--- config.mk ---
export PLATFORM = ihp-sg13g2
export DESIGN_NAME = load_unit
export DESIGN_NICKNAME = d
export VERILOG_FILES = /design/src/rtl/rv_load_pkg.sv /design/src/rtl/load_extend.sv /design/src/rtl/load_unit.sv
export SDC_FILE = /design/constraint.sdc
export NUM_CORES = 1
export LEC_CHECK = 0
export BUFFER_PORTS_ARGS = -buffer_cell sg13g2_buf_2
export CAP_MARGIN = 10
export CORE_MARGIN = 18
export CORE_UTILIZATION = 47
export CTS_BUF_LIST = sg13g2_buf_8
export DETAILED_ROUTE_END_ITERATION = 8
export PLACE_DENSITY = 0.75
export SLEW_MARGIN = 10
export SYNTH_ARGS = -nofsm -noshare
export SYNTH_HDL_FRONTEND = slang
export SYNTH_HIERARCHICAL = 1
export SYNTH_SLANG_ARGS = --single-unit
export TNS_END_PERCENT = 10
--- constraint.sdc ---
create_clock -name clk -period 1.9 [get_ports clk]
set_input_delay 0 -clock clk [delete_from_list [all_inputs] [get_ports clk]]
set_output_delay 0 -clock clk [all_outputs]
set_load 0.005 [all_outputs]
--- src/rtl/rv_load_pkg.sv ---
// rv_load_pkg: RV32I load funct3 codes, load FSM state type and alignment helpers.
package rv_load_pkg;
   localparam logic [2:0] F3_LB  = 3'b000;
   localparam logic [2:0] F3_LH  = 3'b001;
   localparam logic [2:0] F3_LW  = 3'b010;
   localparam logic [2:0] F3_LBU = 3'b100;
   localparam logic [2:0] F3_LHU = 3'b101;
   typedef enum logic [1:0] {S_IDLE, S_REQ, S_WAIT, S_RESP} state_t;
   function automatic logic f3_illegal(input logic [2:0] f3);
      return f3 == 3'b011 || f3[2:1] == 2'b11;
   endfunction
   function automatic logic is_half(input logic [2:0] f3);
      return f3 == F3_LH || f3 == F3_LHU;
   endfunction
   function automatic logic misaligned(input logic [2:0] f3, input logic [1:0] lo);
      return (is_half(f3) && lo[0]) || (f3 == F3_LW && lo != 2'b00);
   endfunction
   // Drops the low address bits a halfword or word access cannot use.
   function automatic logic [1:0] align_off(input logic [2:0] f3, input logic [1:0] lo);
      return f3 == F3_LW ? 2'b00 : is_half(f3) ? {lo[1], 1'b0} : lo;
   endfunction
endpackage

--- src/rtl/load_extend.sv ---
// load_extend: selects the byte/halfword lane of a read word and sign- or zero-extends it.
module load_extend
   import rv_load_pkg::*;
#(
   parameter int WIDTH = 32
) (
   input  logic [2:0]       funct3,
   input  logic [1:0]       addr,
   input  logic [WIDTH-1:0] word,
   output logic [WIDTH-1:0] data
);
   logic [7:0]  b;
   logic [15:0] h;
   always_comb begin
      b = word[{addr, 3'b000} +: 8];
      h = addr[1] ? word[31:16] : word[15:0];
      data = funct3 == F3_LB  ? {{24{b[7]}}, b} :
             funct3 == F3_LBU ? {24'd0, b} :
             funct3 == F3_LH  ? {{16{h[15]}}, h} :
             funct3 == F3_LHU ? {16'd0, h} : word;
   end
endmodule

--- src/rtl/load_unit.sv ---
// load_unit: RV32I load FSM (IDLE/REQ/WAIT/RESP) with lane select and extension.
// Define LOAD_MISALIGN_TRAP_EN to reject misaligned LH/LHU/LW instead of aligning them down.
module load_unit
   import rv_load_pkg::*;
#(
   parameter int WIDTH = 32
) (
   input  logic             clk,
   input  logic             rst,
   input  logic             ld_req_i,
   input  logic [2:0]       funct3_i,
   input  logic [WIDTH-1:0] addr_i,
   output logic             ld_busy_o,
   output logic             ld_done_o,
   output logic             ld_err_o,
   output logic [WIDTH-1:0] ld_data_o,
   output logic             mem_req_o,
   output logic [WIDTH-1:0] mem_addr_o,
   input  logic             mem_gnt_i,
   input  logic             mem_rvalid_i,
   input  logic [WIDTH-1:0] mem_rdata_i
);
   state_t           state;
   logic [2:0]       f3;
   logic [1:0]       off;
   logic [1:0]       lo;
   logic             bad;
   logic [WIDTH-1:0] ext;
`ifdef LOAD_MISALIGN_TRAP_EN
   assign bad = f3_illegal(funct3_i) || misaligned(funct3_i, addr_i[1:0]);
   assign lo  = addr_i[1:0];
`else
   assign bad = f3_illegal(funct3_i);
   assign lo  = align_off(funct3_i, addr_i[1:0]);
`endif
   load_extend #(.WIDTH(WIDTH)) u_ext (
      .funct3(f3),
      .addr  (off),
      .word  (mem_rdata_i),
      .data  (ext)
   );
   always_ff @(posedge clk or posedge rst) begin
      if (rst) begin
         state      <= S_IDLE;
         f3         <= 3'd0;
         off        <= 2'd0;
         ld_busy_o  <= 1'b0;
         ld_done_o  <= 1'b0;
         ld_err_o   <= 1'b0;
         ld_data_o  <= '0;
         mem_req_o  <= 1'b0;
         mem_addr_o <= '0;
      end else begin
         case (state)
            S_IDLE: if (ld_req_i) begin
               f3        <= funct3_i;
               off       <= lo;
               ld_busy_o <= 1'b1;
               if (bad) begin
                  state     <= S_RESP;
                  ld_done_o <= 1'b1;
                  ld_err_o  <= 1'b1;
                  ld_data_o <= '0;
               end else begin
                  state      <= S_REQ;
                  mem_req_o  <= 1'b1;
                  mem_addr_o <= {addr_i[WIDTH-1:2], 2'b00};
               end
            end
            S_REQ: if (mem_gnt_i) begin
               state     <= S_WAIT;
               mem_req_o <= 1'b0;
            end
            S_WAIT: if (mem_rvalid_i) begin
               state     <= S_RESP;
               ld_done_o <= 1'b1;
               ld_err_o  <= 1'b0;
               ld_data_o <= ext;
            end
            S_RESP: begin
               state     <= S_IDLE;
               ld_done_o <= 1'b0;
               ld_err_o  <= 1'b0;
               ld_busy_o <= 1'b0;
            end
            default: state <= S_IDLE;
         endcase
      end
   end
endmodule

--- ihp-sg13g2_excerpts/config.mk ---
# Some lines of ihp-sg13g2/config.mk
# The design's config.mk overrides what is set with ?=.
export DONT_USE_CELLS += \
sg13g2_lgcp_1 \
sg13g2_sighold \
sg13g2_slgcp_1 \
sg13g2_dfrbp_2
export IO_PLACER_V ?= Metal2
export IO_PLACER_H ?= Metal3
export CORE_MARGIN ?= 17.5
export PLACE_DENSITY ?= 0.65
export MIN_ROUTING_LAYER    ?= Metal2
export MAX_ROUTING_LAYER    ?= Metal5
--- ihp-sg13g2_excerpts/tech.lef ---
# Some lines of ihp-sg13g2/lef/sg13g2_tech.lef
LAYER Metal1
  TYPE ROUTING ;
  DIRECTION HORIZONTAL ;
  PITCH 0.42 ;
  WIDTH 0.16 ;
END Metal1
LAYER Metal2
  TYPE ROUTING ;
  DIRECTION VERTICAL ;
  PITCH 0.48 ;
  WIDTH 0.20 ;
END Metal2
LAYER Metal3
  TYPE ROUTING ;
  DIRECTION HORIZONTAL ;
  PITCH 0.42 ;
  WIDTH 0.20 ;
END Metal3
LAYER Metal4
  TYPE ROUTING ;
  DIRECTION VERTICAL ;
  PITCH 0.48 ;
  WIDTH 0.20 ;
END Metal4
LAYER Metal5
  TYPE ROUTING ;
  DIRECTION HORIZONTAL ;
  PITCH 0.42 ;
  WIDTH 0.20 ;
END Metal5
# Some lines of ihp-sg13g2/lef/sg13g2_stdcell.lef
SITE CoreSite
  CLASS CORE ;
  SIZE 0.48 BY 3.78 ;
END CoreSite
--- ihp-sg13g2_excerpts/setRC.tcl ---
# Some lines of ihp-sg13g2/setRC.tcl
# Resistance in kohm and capacitance in pF, per um of wire. Final timing uses extracted values instead.
set_layer_rc -layer Metal2 -resistance 2.53519E-03 -capacitance 1.69121E-04
set_layer_rc -layer Metal3 -resistance 1.54329E-03 -capacitance 1.82832E-04
set_layer_rc -layer Metal4 -resistance 6.31424E-04 -capacitance 1.66454E-04
set_layer_rc -layer Metal5 -resistance 6.84051E-04 -capacitance 8.57431E-05
set_wire_rc -signal -resistance 2.07259E-03 -capacitance 1.73072E-04
set_wire_rc -clock -resistance 2.48603E-03 -capacitance 1.44812E-04
--- ihp-sg13g2_excerpts/cells.lib ---
/* Parts of the Liberty data used for synthesis and timing (excerpt, values as in the source). It
   holds, for a selection of cell families, the type with the most instances after synthesis (run
   1). It also covers part of the worst setup path after synthesis (run 1). Delay tables are given
   for some arcs of that path. Of an arc's conditions, only those that set its delay on the path are
   kept. Other cells, attributes and tables are omitted. */
/* ihp-sg13g2/lib/sg13g2_stdcell_typ_1p20V_25C.lib */
library (sg13g2_stdcell_typ_1p20V_25C) {
  delay_model : table_lookup;
  capacitive_load_unit (1,pf);
  leakage_power_unit : "1pW";
  time_unit : "1ns";
  voltage_unit : "1V";
  nom_temperature : 25;
  nom_voltage : 1.2;
  operating_conditions (sg13g2_stdcell_typ_1p20V_25C) {
    process : 1;
    temperature : 25;
    voltage : 1.2;
  }
  lu_table_template (TIMING_DELAY_7x7ds1) {
    variable_1 : input_net_transition;
    variable_2 : total_output_net_capacitance;
  }
  cell (sg13g2_a21o_1) {
    area : 12.7008;
    cell_leakage_power : 158.296;
    pin (X) {
      direction : "output";
      function : "((A1*A2)+B1)";
      max_capacitance : 0.3;
    }
    pin (A1) {
      direction : "input";
      capacitance : 0.00271758;
    }
    pin (A2) {
      direction : "input";
      capacitance : 0.00280734;
    }
    pin (B1) {
      direction : "input";
      capacitance : 0.00263163;
    }
  }
  cell (sg13g2_and2_1) {
    area : 9.072;
    cell_leakage_power : 137.61;
    pin (X) {
      direction : "output";
      function : "(A*B)";
      max_capacitance : 0.3;
      timing () {
        related_pin : "A";
        timing_sense : positive_unate;
        timing_type : combinational;
        cell_rise (TIMING_DELAY_7x7ds1) {
          index_1 ("0.0186, 0.0966, 0.174, 0.3294, 0.6408, 1.263, 2.5074");
          index_2 ("0.001, 0.0234, 0.039, 0.0648, 0.108, 0.18, 0.3");
          values ( \
            "0.0662975, 0.135082, 0.178785, 0.250414, 0.370133, 0.569514, 0.901405", \
            "0.0984872, 0.168245, 0.211872, 0.283658, 0.403311, 0.603293, 0.934841", \
            "0.119611, 0.190195, 0.234048, 0.305842, 0.425474, 0.624939, 0.957404", \
            "0.149466, 0.222967, 0.266575, 0.337999, 0.457728, 0.657588, 0.989787", \
            "0.189275, 0.270038, 0.31354, 0.384691, 0.503639, 0.703789, 1.03538", \
            "0.24278, 0.336912, 0.380839, 0.4522, 0.570777, 0.769751, 1.10164", \
            "0.314294, 0.430414, 0.478318, 0.550556, 0.670703, 0.870141, 1.2022" \
          );
        }
      }
    }
    pin (A) {
      direction : "input";
      capacitance : 0.00254256;
    }
    pin (B) {
      direction : "input";
      capacitance : 0.00253612;
    }
  }
  cell (sg13g2_dfrbpq_1) {
    area : 48.9888;
    cell_leakage_power : 510.516;
    pin (Q) {
      direction : "output";
      function : "IQ";
      max_capacitance : 0.3;
    }
    pin (CLK) {
      direction : "input";
      capacitance : 0.00276968;
    }
    pin (D) {
      direction : "input";
      capacitance : 0.00141962;
    }
    pin (RESET_B) {
      direction : "input";
      capacitance : 0.00508666;
    }
    ff (IQ,IQN) {
      clear : "RESET_B'";
      clocked_on : "CLK";
      next_state : "D";
    }
  }
  cell (sg13g2_mux2_1) {
    area : 18.144;
    cell_leakage_power : 246.339;
    pin (X) {
      direction : "output";
      function : "(!S*A0)+(S*A1)";
      max_capacitance : 0.3;
    }
    pin (A0) {
      direction : "input";
      capacitance : 0.00278055;
    }
    pin (A1) {
      direction : "input";
      capacitance : 0.00288461;
    }
    pin (S) {
      direction : "input";
      capacitance : 0.00505031;
    }
  }
  cell (sg13g2_mux4_1) {
    area : 38.1024;
    pin (X) {
      direction : "output";
      function : "(A0*(!S0*!S1))+(A1*(S0*!S1))+(A2*(!S0*S1))+(A3*(S0*S1))";
      max_capacitance : 0.3;
      timing () {
        related_pin : "S0";
        timing_sense : negative_unate;
        timing_type : combinational;
        when : "(A2 * !A3 * S1)";
        cell_fall (TIMING_DELAY_7x7ds1) {
          index_1 ("0.0186, 0.0966, 0.174, 0.3294, 0.6408, 1.263, 2.5074");
          index_2 ("0.001, 0.0234, 0.039, 0.0648, 0.108, 0.18, 0.3");
          values ( \
            "0.194835, 0.275779, 0.316005, 0.376246, 0.473544, 0.633285, 0.898353", \
            "0.234428, 0.315231, 0.355565, 0.416041, 0.513167, 0.672991, 0.938279", \
            "0.259685, 0.3404, 0.380296, 0.440952, 0.538142, 0.697789, 0.963171", \
            "0.296848, 0.377372, 0.417106, 0.477745, 0.574825, 0.734406, 0.999884", \
            "0.352369, 0.433161, 0.472763, 0.533236, 0.630368, 0.789764, 1.05485", \
            "0.432988, 0.514317, 0.554269, 0.61458, 0.711835, 0.871289, 1.13639", \
            "0.545097, 0.628162, 0.66899, 0.729649, 0.827378, 0.987331, 1.25271" \
          );
        }
      }
    }
    pin (A0) {
      direction : "input";
      capacitance : 0.0027824;
    }
    pin (A1) {
      direction : "input";
      capacitance : 0.00275974;
    }
    pin (A2) {
      direction : "input";
      capacitance : 0.00278105;
    }
    pin (A3) {
      direction : "input";
      capacitance : 0.00284281;
    }
    pin (S0) {
      direction : "input";
      capacitance : 0.00824878;
    }
    pin (S1) {
      direction : "input";
      capacitance : 0.00501805;
    }
  }
}
======== Use of the excerpt's cells after synthesis (run 1) ========
cells by type
  library cell                   count  total area (µm²)
  dfrbpq_1                       73     3576.2
  a21o_1                         40     508.0
  mux2_1                         33     598.8
  and2_1                         33     299.4
  mux4_1                         9      342.9
  types not in the excerpt (20)  176    1616.6
  all cells                      364    6941.8

======== Slew, load and delay along the worst setup path after synthesis (run 1) ========
No wires, ideal clock.
launch
  kind .................................... reg-to-reg
  launch clock arrival .................... 0.0000 ns
arcs
  library cell  pins      edges         input transition (ns)  fanout  output load (pF)  arc delay (ns)
  dfrbpq_1      CLK to Q  rise to rise  0.0000                 2       0.0116            0.1783
  buf_8         A to X    rise to rise  0.0580                 7       0.0327            0.0875
  mux4_1        S0 to X   rise to fall  0.0314                 7       0.0281            0.2944
  buf_8         A to X    fall to fall  0.1139                 10      0.0328            0.1172
  o21ai_1       A1 to Y   fall to rise  0.0310                 1       0.0025            0.0822
  and2_1        A to X    rise to rise  0.0746                 1       0.0027            0.0947
  a21o_1        B1 to X   rise to rise  0.0271                 1       0.0014            0.0578
at the end point
  arrival ................................. 0.9120 ns
  required time ........................... 1.7834 ns
  slack ................................... 0.8714 ns

==> results of run 1 <==
==> cell families (layout without fill, tap and decap cells) <==
logic type / Yosys count / count (layout) / synth area share
flops: 73 / 73 / 0.515
simple gates: 126 / 126 / 0.159
buf+inv: 47 / 257 / 0.0635
mux: 42 / 42 / 0.136
other cells: 1 / 2 / 0.00105
compound gates: 75 / 75 / 0.126
==> through the flow <==
step	setup slack, ns	instances	instance area, um2
floorplan	0.421	365	6950
global placement	0.652	514	8160
detailed placement	0.626	514	8160
CTS	0.560	575	9200
global route	0.414	575	9200
finish	0.565	575	9200
==> worst max-delay path by stage <==
| stage | to | cells past startpoint | start | slack [ns] |
|---|---|---|---|---|
| 3_5_place_dp | ld_data_o[1] | 6 | off[0] | 0.63 |
| 2_1_floorplan | f3[0] | 1 | rst | 0.42 |
| 6_report | ld_data_o[19] | 8 | funct3_i[0] | 0.56 |
| 4_1_cts | mem_addr_o[19] | 6 | funct3_i[0] | 0.56 |
| 5_1_grt | ld_data_o[4] | 8 | funct3_i[0] | 0.41 |
| 3_3_place_gp | ld_data_o[7] | 5 | off[1] | 0.65 |
==> cells in the final DEF, fill, tap and decap left out, drive strengths merged <==
master       count
buf            195
dfrbpq          73
a21o            40
dlygate4sd3     37
nand2           33
and2            33
mux2            33
inv             25
o21ai           24
nor2            13
nor2b           11
nand2b          10
nand3           10
mux4             9
nand3b           9
a221oi           8
or2              5
a22oi            2
tielo            2
a21oi            1
and3             1
or3              1
==> registers in the layout (all words and copies together), names as in the netlist, 2 cells and up <==
register and count:
f3 3, ld_data_o 32, mem_addr_o 30, off 2
state 2
==> worst register-to-register path: cells and delay by family, from the launching register on <==
family,cells,stage delay (ns)
multiplexers,1,0.31
AND/OR/NAND/NOR,1,0.11
AO/OA/AOI/OAI,2,0.20
flip-flops,1,0.21
buffers and inverters,2,0.34
==> layer usage <==
layer   global-route usage  share of wire
Metal5                   0              0
Metal4             0.00148          0.035
Metal3               0.128           0.40
Metal2               0.238           0.56
==> layout make-up <==
class / count / area [um2] / area share
flip-flops and latches: 73 / 3580 / 0.389
multi-input cells: 243 / 2920 / 0.317
repair buffers: 215 / 2150 / 0.234
clock buffers: 17 / 401 / 0.0436
inverters: 18 / 98.0 / 0.0107
clock inverters: 7 / 38.1 / 0.00414
tie cells: 2 / 14.5 / 0.00158
==> power by group through the flow <==
stage | logic (mW) | registers, mW | clock network, mW
global placement | 2.18 | 3.33 | 0
floorplan | 1.45 | 3.31 | 0
finish | 2.27 | 3.33 | 1.08
CTS | 2.28 | 3.33 | 1.10
detailed placement | 2.23 | 3.35 | 0
global route | 2.51 | 3.40 | 1.17
==> what timing repair did <==
item | 4_1_cts | 5_1_grt
endpoints found under the hold margin | 37 | 0
setup endpoints to repair | 0 | 0
hold buffers | 37 | 0
==> impl_metrics.csv, run 1 <==
group,metric,value,unit
yosys,ys.flop_type,"dfrbpq_1",
critical_path,r2r_cells,6,
clocking,postCtsResizedCells,0,
timing,timing.final.crit_share,0.703,
timing,grt_setup_unrepaired,"false",
timing,drv_fanout,1,
power_and_ir_drop,swShare,0.252,
run_status,violations,"max-fanout violations",
die,n_tap_cell,0,
global_routing,grt_usage,0.0889,
die,die_area,24800,um2
critical_path,crit_family,"buffers and inverters",
yosys,postSynthCellCount,364,
detailed_routing,drt-initial-drc-count,197,
timing,clock.fmax,0.749,GHz
power_and_ir_drop,irDropWorstVdd,0.0113,V
critical_path,critical_path.cell_chain,"dlygate4sd3_1 -> buf_2 -> o21ai_1 -> nand2_1 -> nand2_1 -> buf_1 -> buf_1 -> a21o_1",
clocking,cts-buffers-inserted,17,
placed_design,port-buffer-count,137,
yosys,ys.warnings.count,4,
detailed_routing,drc_errors,0,
timing,holdWs,0.0655,ns
critical_path,critPathArrivalTime,1.44,ns
yosys,syn_area,6940,um2
critical_path,crit_required,2.00,ns
die,die_h,158,um
placed_design,gp_congestion,0.501,
yosys,postSynthAreaPerCell,19.1,um2
clocking,clk_latency,0.22,ns
timing,fin_tns_setup,0,ns
clocking,cts_tree,"built",
detailed_routing,wl_metal2,8.97,mm
timing,worst_pin_slew,0.436,ns
global_routing,antenna_found_initial,0,
cells_and_area,fin_nets,642,
yosys,synth_area_leaders,"dfrbpq_1 52%, mux2_1 8.6%, a21o_1 7.3%",
placed_design,dp_hpwl,12.4,mm
critical_path,worstSetupStartpointType,"primary input",
clocking,numClockSinks,73,
cells_and_area,syn2layout_area_growth,32.5,%
yosys,yosysSeqAreaShare,0.515,
cells_and_area,drive_gt1_frac,0.273,
die,die_w,158,um
timing,maxSlewHeadroom,0.826,
timing,fin_crit,1.34,ns
die,rows,31,
clocking,clk_pin_slew,0.03,ns
global_routing,grt_pass1_wl,24.5,mm
yosys,yosysMostFrequentCell,"dfrbpq_1",
power_and_ir_drop,p_leak,380,nW
detailed_routing,drtPass1Iterations,4,
clocking,cts-htree-levels,4,
power_and_ir_drop,p_seq_frac,0.499,
timing,finalMaxSlewViolations,0,
critical_path,critical_path_buf_inv_count,4,
yosys,synth_cell_types,25,
power_and_ir_drop,total_power,6.68,mW
detailed_routing,routedWlPerCell,27.7,um
power_and_ir_drop,p_sw,1.68,mW
detailed_routing,drt_wl_total,15.9,mm
critical_path,crit_path_end_kind,"flop",
clocking,cts_setup_buffers,0,
yosys,netlist.area_leader.share,0.515,
critical_path,rrSetupSlack,0.60,ns
detailed_routing,num_vias,3320,
detailed_routing,postRouteAntennaNets,0,
die,start_util,0.490,
run_status,status,"finished with violations",
timing,finClkSkew,0.00569,ns
yosys,yosys-top-cells-count,"73 x dfrbpq_1, 40 x a21o_1, 33 x and2_1, 33 x mux2_1, 33 x nand2_1",
detailed_routing,metal3_wirelength,6.40,mm
global_routing,grt-ovfl-total,0,
hold_path,hp-class,"primary input to async pin",
critical_path,crit_slowest_cell,"dlygate4sd3_1",
power_and_ir_drop,p_comb_frac,0.340,
critical_path,cp_max_fo,8,
clocking,clockBufferDepth,2,
detailed_routing,viasPerCell,5.77,
power_and_ir_drop,p_int,4.99,mW
cells_and_area,diodes,0,
die,io_pins,140,
timing,hold_viol,0,
yosys,synth_seq_cells,73,
yosys,yosysTopAreaCell,"dfrbpq_1",
critical_path,crit_type,"primary input to flop",
critical_path,timing.rr.end,"ld_data_o[29]",
critical_path,max_stage_delay,0.36,ns
detailed_routing,dr_wl_metal4,554,um
global_routing,grt_max_degree,17,
cells_and_area,utilization,0.649,
power_and_ir_drop,clockPowerShare,0.161,
timing,setup_viol,0,
critical_path,r2r_start,"off[1]",
power_and_ir_drop,power.density_cell_area,726,nW/um2
job,maxCapViolations,0,
clocking,clockRootBuffer,"buf_8",
global_routing,grt_pass1_vias,3463,
die,core,14200,um2
cells_and_area,fill_cells,704,
(Power assumes the default switching activity.)
==> run 2: changes to the inputs <==
clock period = 1.4 ns   (was 1.9 ns; I/O delays follow)
==> run 2 against run 1 <==
  * Via count grew 2.6%
  * Register-to-register slack lost 0.39 ns
  * The flow still finishes with violations (max-fanout violations)
  * Combinational power grew 35%
  * Hold slack lost 0.024 ns
  * Critical path type unchanged
  * Setup slack lost 0.41 ns
==> impl_metrics.csv, run 2 (synthesis gave the netlist of run 1 again) <==
group,metric,value,unit
run_status,status,"finished with violations",
run_status,violations,"max-fanout violations",
cells_and_area,final_common_cell,"buf_2",
critical_path,startpoint,"funct3_i[0]",
die,start_util,0.490,
critical_path,critical_path.cell_chain,"dlygate4sd3_1 -> buf_2 -> o21ai_1 -> nand3_1 -> buf_2 -> mux2_1",
global_routing,grtUsagemetal3,0.130,
timing,finalMaxSlewViolations,0,
detailed_routing,drc_errors,0,
hold_path,hp-class,"primary input to async pin",
critical_path,crit_required,1.51,ns
detailed_routing,num_vias,3406,
global_routing,globalRoute.busiestLayer,"Metal2",
critical_path,crit_family,"buffers and inverters",
die,core,14200,um2
clocking,clk_latency,0.22,ns
global_routing,grt-ovfl-total,0,
detailed_routing,routedWlPerCell,27.4,um
die,n_tap_cell,0,
critical_path,critical_path_buf_inv_count,3,
cells_and_area,utilization,0.655,
die,rows,31,
critical_path,path_common_cell,"buf_2",
critical_path,crit_type,"primary input to flop",
clocking,numClockSinks,73,
cells_and_area,mostFrequentLayoutCells,"141 x buf_2, 73 x dfrbpq_1, 47 x buf_1",
global_routing,grt_usage,0.0894,
clocking,cts_tree,"built",
clocking,clockRootBuffer,"buf_8",
die,die_w,158,um
cells_and_area,syn2layout_area_growth,33.8,%
detailed_routing,drt-initial-drc-count,198,
global_routing,grt_pass1_wl,24.8,mm
cells_and_area,largest-register,"ld_data_o",
critical_path,r2r_cells,7,
clocking,postCtsResizedCells,0,
job,maxCapViolations,0,
global_routing,use_metal4,0.00519,
power_and_ir_drop,total_power,9.07,mW
critical_path,crit_path_end_kind,"flop",
timing,setup_viol,0,
detailed_routing,drt_wl_total,16.0,mm
global_routing,antenna_found_initial,0,
timing,fin_tns_setup,0,ns
global_routing,grt_pass1_vias,3645,
power_and_ir_drop,irDropWorstVdd,0.0159,V
global_routing,grt_max_degree,17,
timing,finClkSkew,0.00400,ns
power_and_ir_drop,p_leak,381,nW
critical_path,cp_max_fo,7,
cells_and_area,diodes,0,
detailed_routing,viasPerCell,5.81,
timing,timing.final.crit_share,0.887,
clocking,cts-buffers-inserted,17,
die,io_pins,140,
clocking,clockBufferDepth,2,
placed_design,dp_hpwl,12.8,mm
cells_and_area,drive_gt1_frac,0.275,
critical_path,critical_path_depth,6,
critical_path,r2r_start,"off[1]",
timing,hold_viol,0,
global_routing,grt_use_metal2,0.235,
cells_and_area,fin_nets,653,
timing,worst_pin_slew,0.304,ns
die,die_h,158,um
cells_and_area,top_regs,"ld_data_o: 32 flops, mem_addr_o: 30 flops, f3: 3 flops",
critical_path,critPathArrivalTime,1.35,ns
critical_path,max_stage_delay,0.36,ns
timing,fin_crit,1.24,ns
placed_design,gp_congestion,0.521,
placed_design,port-buffer-count,137,
timing,clock.fmax,0.805,GHz
clocking,cts-htree-levels,4,
timing,drv_fanout,1,
timing,maxSlewHeadroom,0.879,
critical_path,worstSetupStartpointType,"primary input",
cells_and_area,largest_register_ffs,32,
critical_path,crit_slowest_cell,"dlygate4sd3_1",
detailed_routing,postRouteAntennaNets,0,
power_and_ir_drop,power.density_cell_area,977,nW/um2
detailed_routing,drtPass1Iterations,4,
die,die_area,24800,um2
timing,grt_setup_unrepaired,"false",
clocking,clk_pin_slew,0.03,ns
[run 2: power by group]
part           internal (mW)  switching (mW)
Combinational           1.74            1.33
Sequential              4.17           0.377
Clock                  0.897           0.559
Total                   6.80            2.27
[run 2: path summary, 6_finish.rpt]
| check | to | slack [ns] |
|---|---|---|
| setup / recovery | mem_addr_o[12] | 0.16 |
| min in group clk | ld_busy_o | 0.10 |
| hold reg to reg | mem_req_o | 0.30 |
| setup reg to reg | ld_data_o[5] | 0.21 |
| max in group asynchronous | ld_data_o[4] | 0.84 |
| hold / removal | mem_addr_o[5] | 0.04 |
[run 2: layout make-up]
| type | count | area [um2] |
|---|---|---|
| Clock inverter | 7 | 38.1 |
| Tie cell | 2 | 14.5 |
| Clock buffer | 17 | 401 |
| Fill cell | 685 | 4890 |
| Multi-Input combinational cell | 243 | 2920 |
| Sequential cell | 73 | 3580 |
| Inverter | 18 | 99.8 |
| Timing Repair Buffer | 226 | 2240 |
[run 2: per-stage QoR]
step           hold WS (ns)  instance area, um2  std cells  worst slack (ns)
3_5_place_dp          0.181                8240        525             0.234
6_report             0.0414                9290        586             0.158
3_3_place_gp          0.175                8240        525             0.254
5_1_grt              0.0411                9290        586            0.0622
2_1_floorplan         0.105                6950        365             0.371
4_1_cts              0.0392                9290        586             0.142
[run 2: routing by layer]
layer / vias up / part of all wire / routed length, um
Metal5: - / 0.00069 / 11
Metal4: 3 / 0.034 / 548
Metal3: 81 / 0.41 / 6510
Metal2: 1565 / 0.56 / 8960
Metal1: 1757 / - / -
[run 2: repair_timing]
action / CTS / global route
endpoints found under the hold margin: 37 / 0
hold buffers: 37 / 0
setup buffers: 0 / 0
==> run 3: changes to the inputs <==
CORE_UTILIZATION = 53   (was 47)
PLACE_DENSITY = 0.84   (was 0.75)
==> run 3 against run 2 <==
  * The flow still finishes with violations (max-fanout violations)
  * Combinational power barely moved
  * Sequential power barely moved
  * Clock power barely moved
  * Core utilization rose by 6.0 points
  * Cell count fell by 1.2%
  * Critical path type is now flop to flop
==> impl_metrics.csv, run 3 (synthesis gave the netlist of run 1 again) <==
group,metric,value,unit
power_and_ir_drop,p_int,6.79,mW
critical_path,cp_max_fo,8,
detailed_routing,postRouteAntennaNets,0,
clocking,cts-htree-levels,4,
cells_and_area,diodes,0,
cells_and_area,regArea,3580,um2
global_routing,grt_usage,0.100,
timing,worst_pin_slew,0.380,ns
global_routing,globalRoute.busiestLayer,"Metal2",
timing,timing.final.crit_share,0.914,
timing,finalMaxSlewViolations,0,
die,die_w,150,um
detailed_routing,drt-initial-drc-count,231,
placed_design,dp.cells,518,
die,rows,30,
clocking,cts-buffers-inserted,17,
timing,holdWs,0.0262,ns
cells_and_area,final_common_cell,"buf_2",
timing,finClkSkew,0.00572,ns
critical_path,crit_required,1.50,ns
die,core,12900,um2
critical_path,critPathArrivalTime,1.38,ns
hold_path,hp-class,"primary input to async pin",
die,die_h,150,um
detailed_routing,drtPass1Iterations,4,
timing,maxSlewHeadroom,0.849,
timing,grt_setup_unrepaired,"false",
detailed_routing,wl_metal2,9.13,mm
timing,fin_tns_setup,0,ns
cells_and_area,drive_gt1_frac,0.278,
timing,fin_crit,1.28,ns
power_and_ir_drop,p_leak,301,nW
power_and_ir_drop,p_comb_frac,0.338,
power_and_ir_drop,clockPowerShare,0.160,
timing,clock.fmax,0.781,GHz
detailed_routing,metal3_wirelength,6.35,mm
placed_design,dp_hpwl,12.7,mm
power_and_ir_drop,p_sw,2.29,mW
detailed_routing,drt_wl_total,16.2,mm
placed_design,port-buffer-count,137,
global_routing,grt_use_metal2,0.275,
clocking,clockBufferDepth,2,
global_routing,grt_max_degree,17,
detailed_routing,dr_wl_metal4,742,um
die,io_pins,140,
critical_path,max_stage_delay,0.38,ns
cells_and_area,mostFrequentLayoutCells,"142 x buf_2, 73 x dfrbpq_1, 40 x a21o_1, 40 x buf_1, 37 x dlygate4sd3_1",
global_routing,grt-ovfl-total,0,
timing,drv_fanout,1,
critical_path,crit_path_end_kind,"flop",
power_and_ir_drop,power.density_cell_area,984,nW/um2
cells_and_area,syn2layout_area_growth,33.0,%
critical_path,critical_path.cell_chain,"inv_1 -> buf_1 -> nand3b_1 -> nand3_1 -> and2_1 -> a21o_1",
clocking,cts_tree,"built",
global_routing,grt_pass1_wl,25.1,mm
critical_path,crit_slowest_cell,"nand3b_1",
clocking,numClockSinks,73,
cells_and_area,largest_register_ffs,32,
cells_and_area,largest-register,"ld_data_o",
power_and_ir_drop,irDropWorstVdd,0.0111,V
run_status,violations,"max-fanout violations",
critical_path,crit_type,"flop to flop",
run_status,status,"finished with violations",
cells_and_area,utilization,0.715,
global_routing,use_metal4,0.00329,
power_and_ir_drop,swShare,0.252,
cells_and_area,multiInputGateArea,2920,um2
clocking,clockRootBuffer,"buf_8",
detailed_routing,routedWlPerCell,28.0,um
clocking,clk_latency,0.22,ns
critical_path,worstSetupStartpointType,"flop",
timing,hold_viol,0,
die,start_util,0.538,
global_routing,antenna_found_initial,0,
clocking,clk_pin_slew,0.03,ns
placed_design,gp_congestion,0.505,
detailed_routing,num_vias,3423,
cells_and_area,fin_cells,579,
detailed_routing,viasPerCell,5.91,
global_routing,grt_pass1_vias,3548,
job,maxCapViolations,0,
cells_and_area,fin_nets,646,
cells_and_area,fill_cells,593,
global_routing,grtUsagemetal3,0.138,
detailed_routing,drc_errors,0,
cells_and_area,top_regs,"ld_data_o: 32 flops, mem_addr_o: 30 flops, f3: 3 flops",
timing,setup_viol,0,
power_and_ir_drop,p_seq_frac,0.502,
die,n_tap_cell,0,
die,die_area,22600,um2
==> run 3: cell type report <==
class                      instances  share of cell area
clock inverter                     7             0.00413
tie                                2             0.00157
timing repair buffer             219               0.236
sequential                        73               0.387
clock buffer                      17              0.0434
inverter                          18              0.0108
multi-input combinational        243               0.316
==> run 3: power groups by stage <==
stage | registers, mW | logic, mW | clock network, mW
floorplan | 4.48 | 1.97 | 0
global placement | 4.55 | 2.91 | 0
detailed placement | 4.58 | 3.01 | 0
CTS | 4.56 | 3.08 | 1.49
global route | 4.65 | 3.37 | 1.59
finish | 4.56 | 3.07 | 1.45
==> run 3: worst paths after layout <==
| kind | from | end | slack, ns | depth (start not counted) |
|---|---|---|---|---|
| max reg2reg | f3[0] | ld_data_o[13] | 0.12 | 6 |
| max | f3[0] | ld_data_o[13] | 0.12 | 6 |
| min in group clk | ld_req_i | ld_busy_o | 0.10 | 4 |
| min reg2reg | ld_err_o | ld_err_o | 0.30 | 2 |
| min | rst | ld_data_o[19] | 0.03 | 2 |
| max in group asynchronous | rst | off[1] | 0.91 | 4 |
==> run 3: stage by stage <==
stage	instance area [um2]	total power [mW]	setup WS (ns)
4_1_cts	9230	9.13	0.105
3_5_place_dp	8180	7.59	0.111
3_3_place_gp	8180	7.46	0.178
6_report	9230	9.08	0.120
5_1_grt	9230	9.61	0.00905
2_1_floorplan	6950	6.45	0.371
==> run 3: worst max-delay path: cells and delay by family, from the launching register on <==
kind	cells	cell delay (ns)
buffers and inverters	2	0.31
and+or+nand+nor	3	0.59
AOI/OAI and AO/OA	1	0.07
DFF	1	0.20
==> run 3: metal layers <==
metal	vias to the layer above	part of all wire
Metal5	-	0
Metal2	1575	0.56
Metal1	1740	-
Metal3	108	0.39
Metal4	0	0.046
==> run 3: repair_timing <==
item | CTS | global route
gates resized for setup | 0 | 1
hold endpoints to repair | 37 | 0
hold buffers | 37 | 0
endpoints found under the setup margin | 0 | 3
setup buffers | 0 | 0
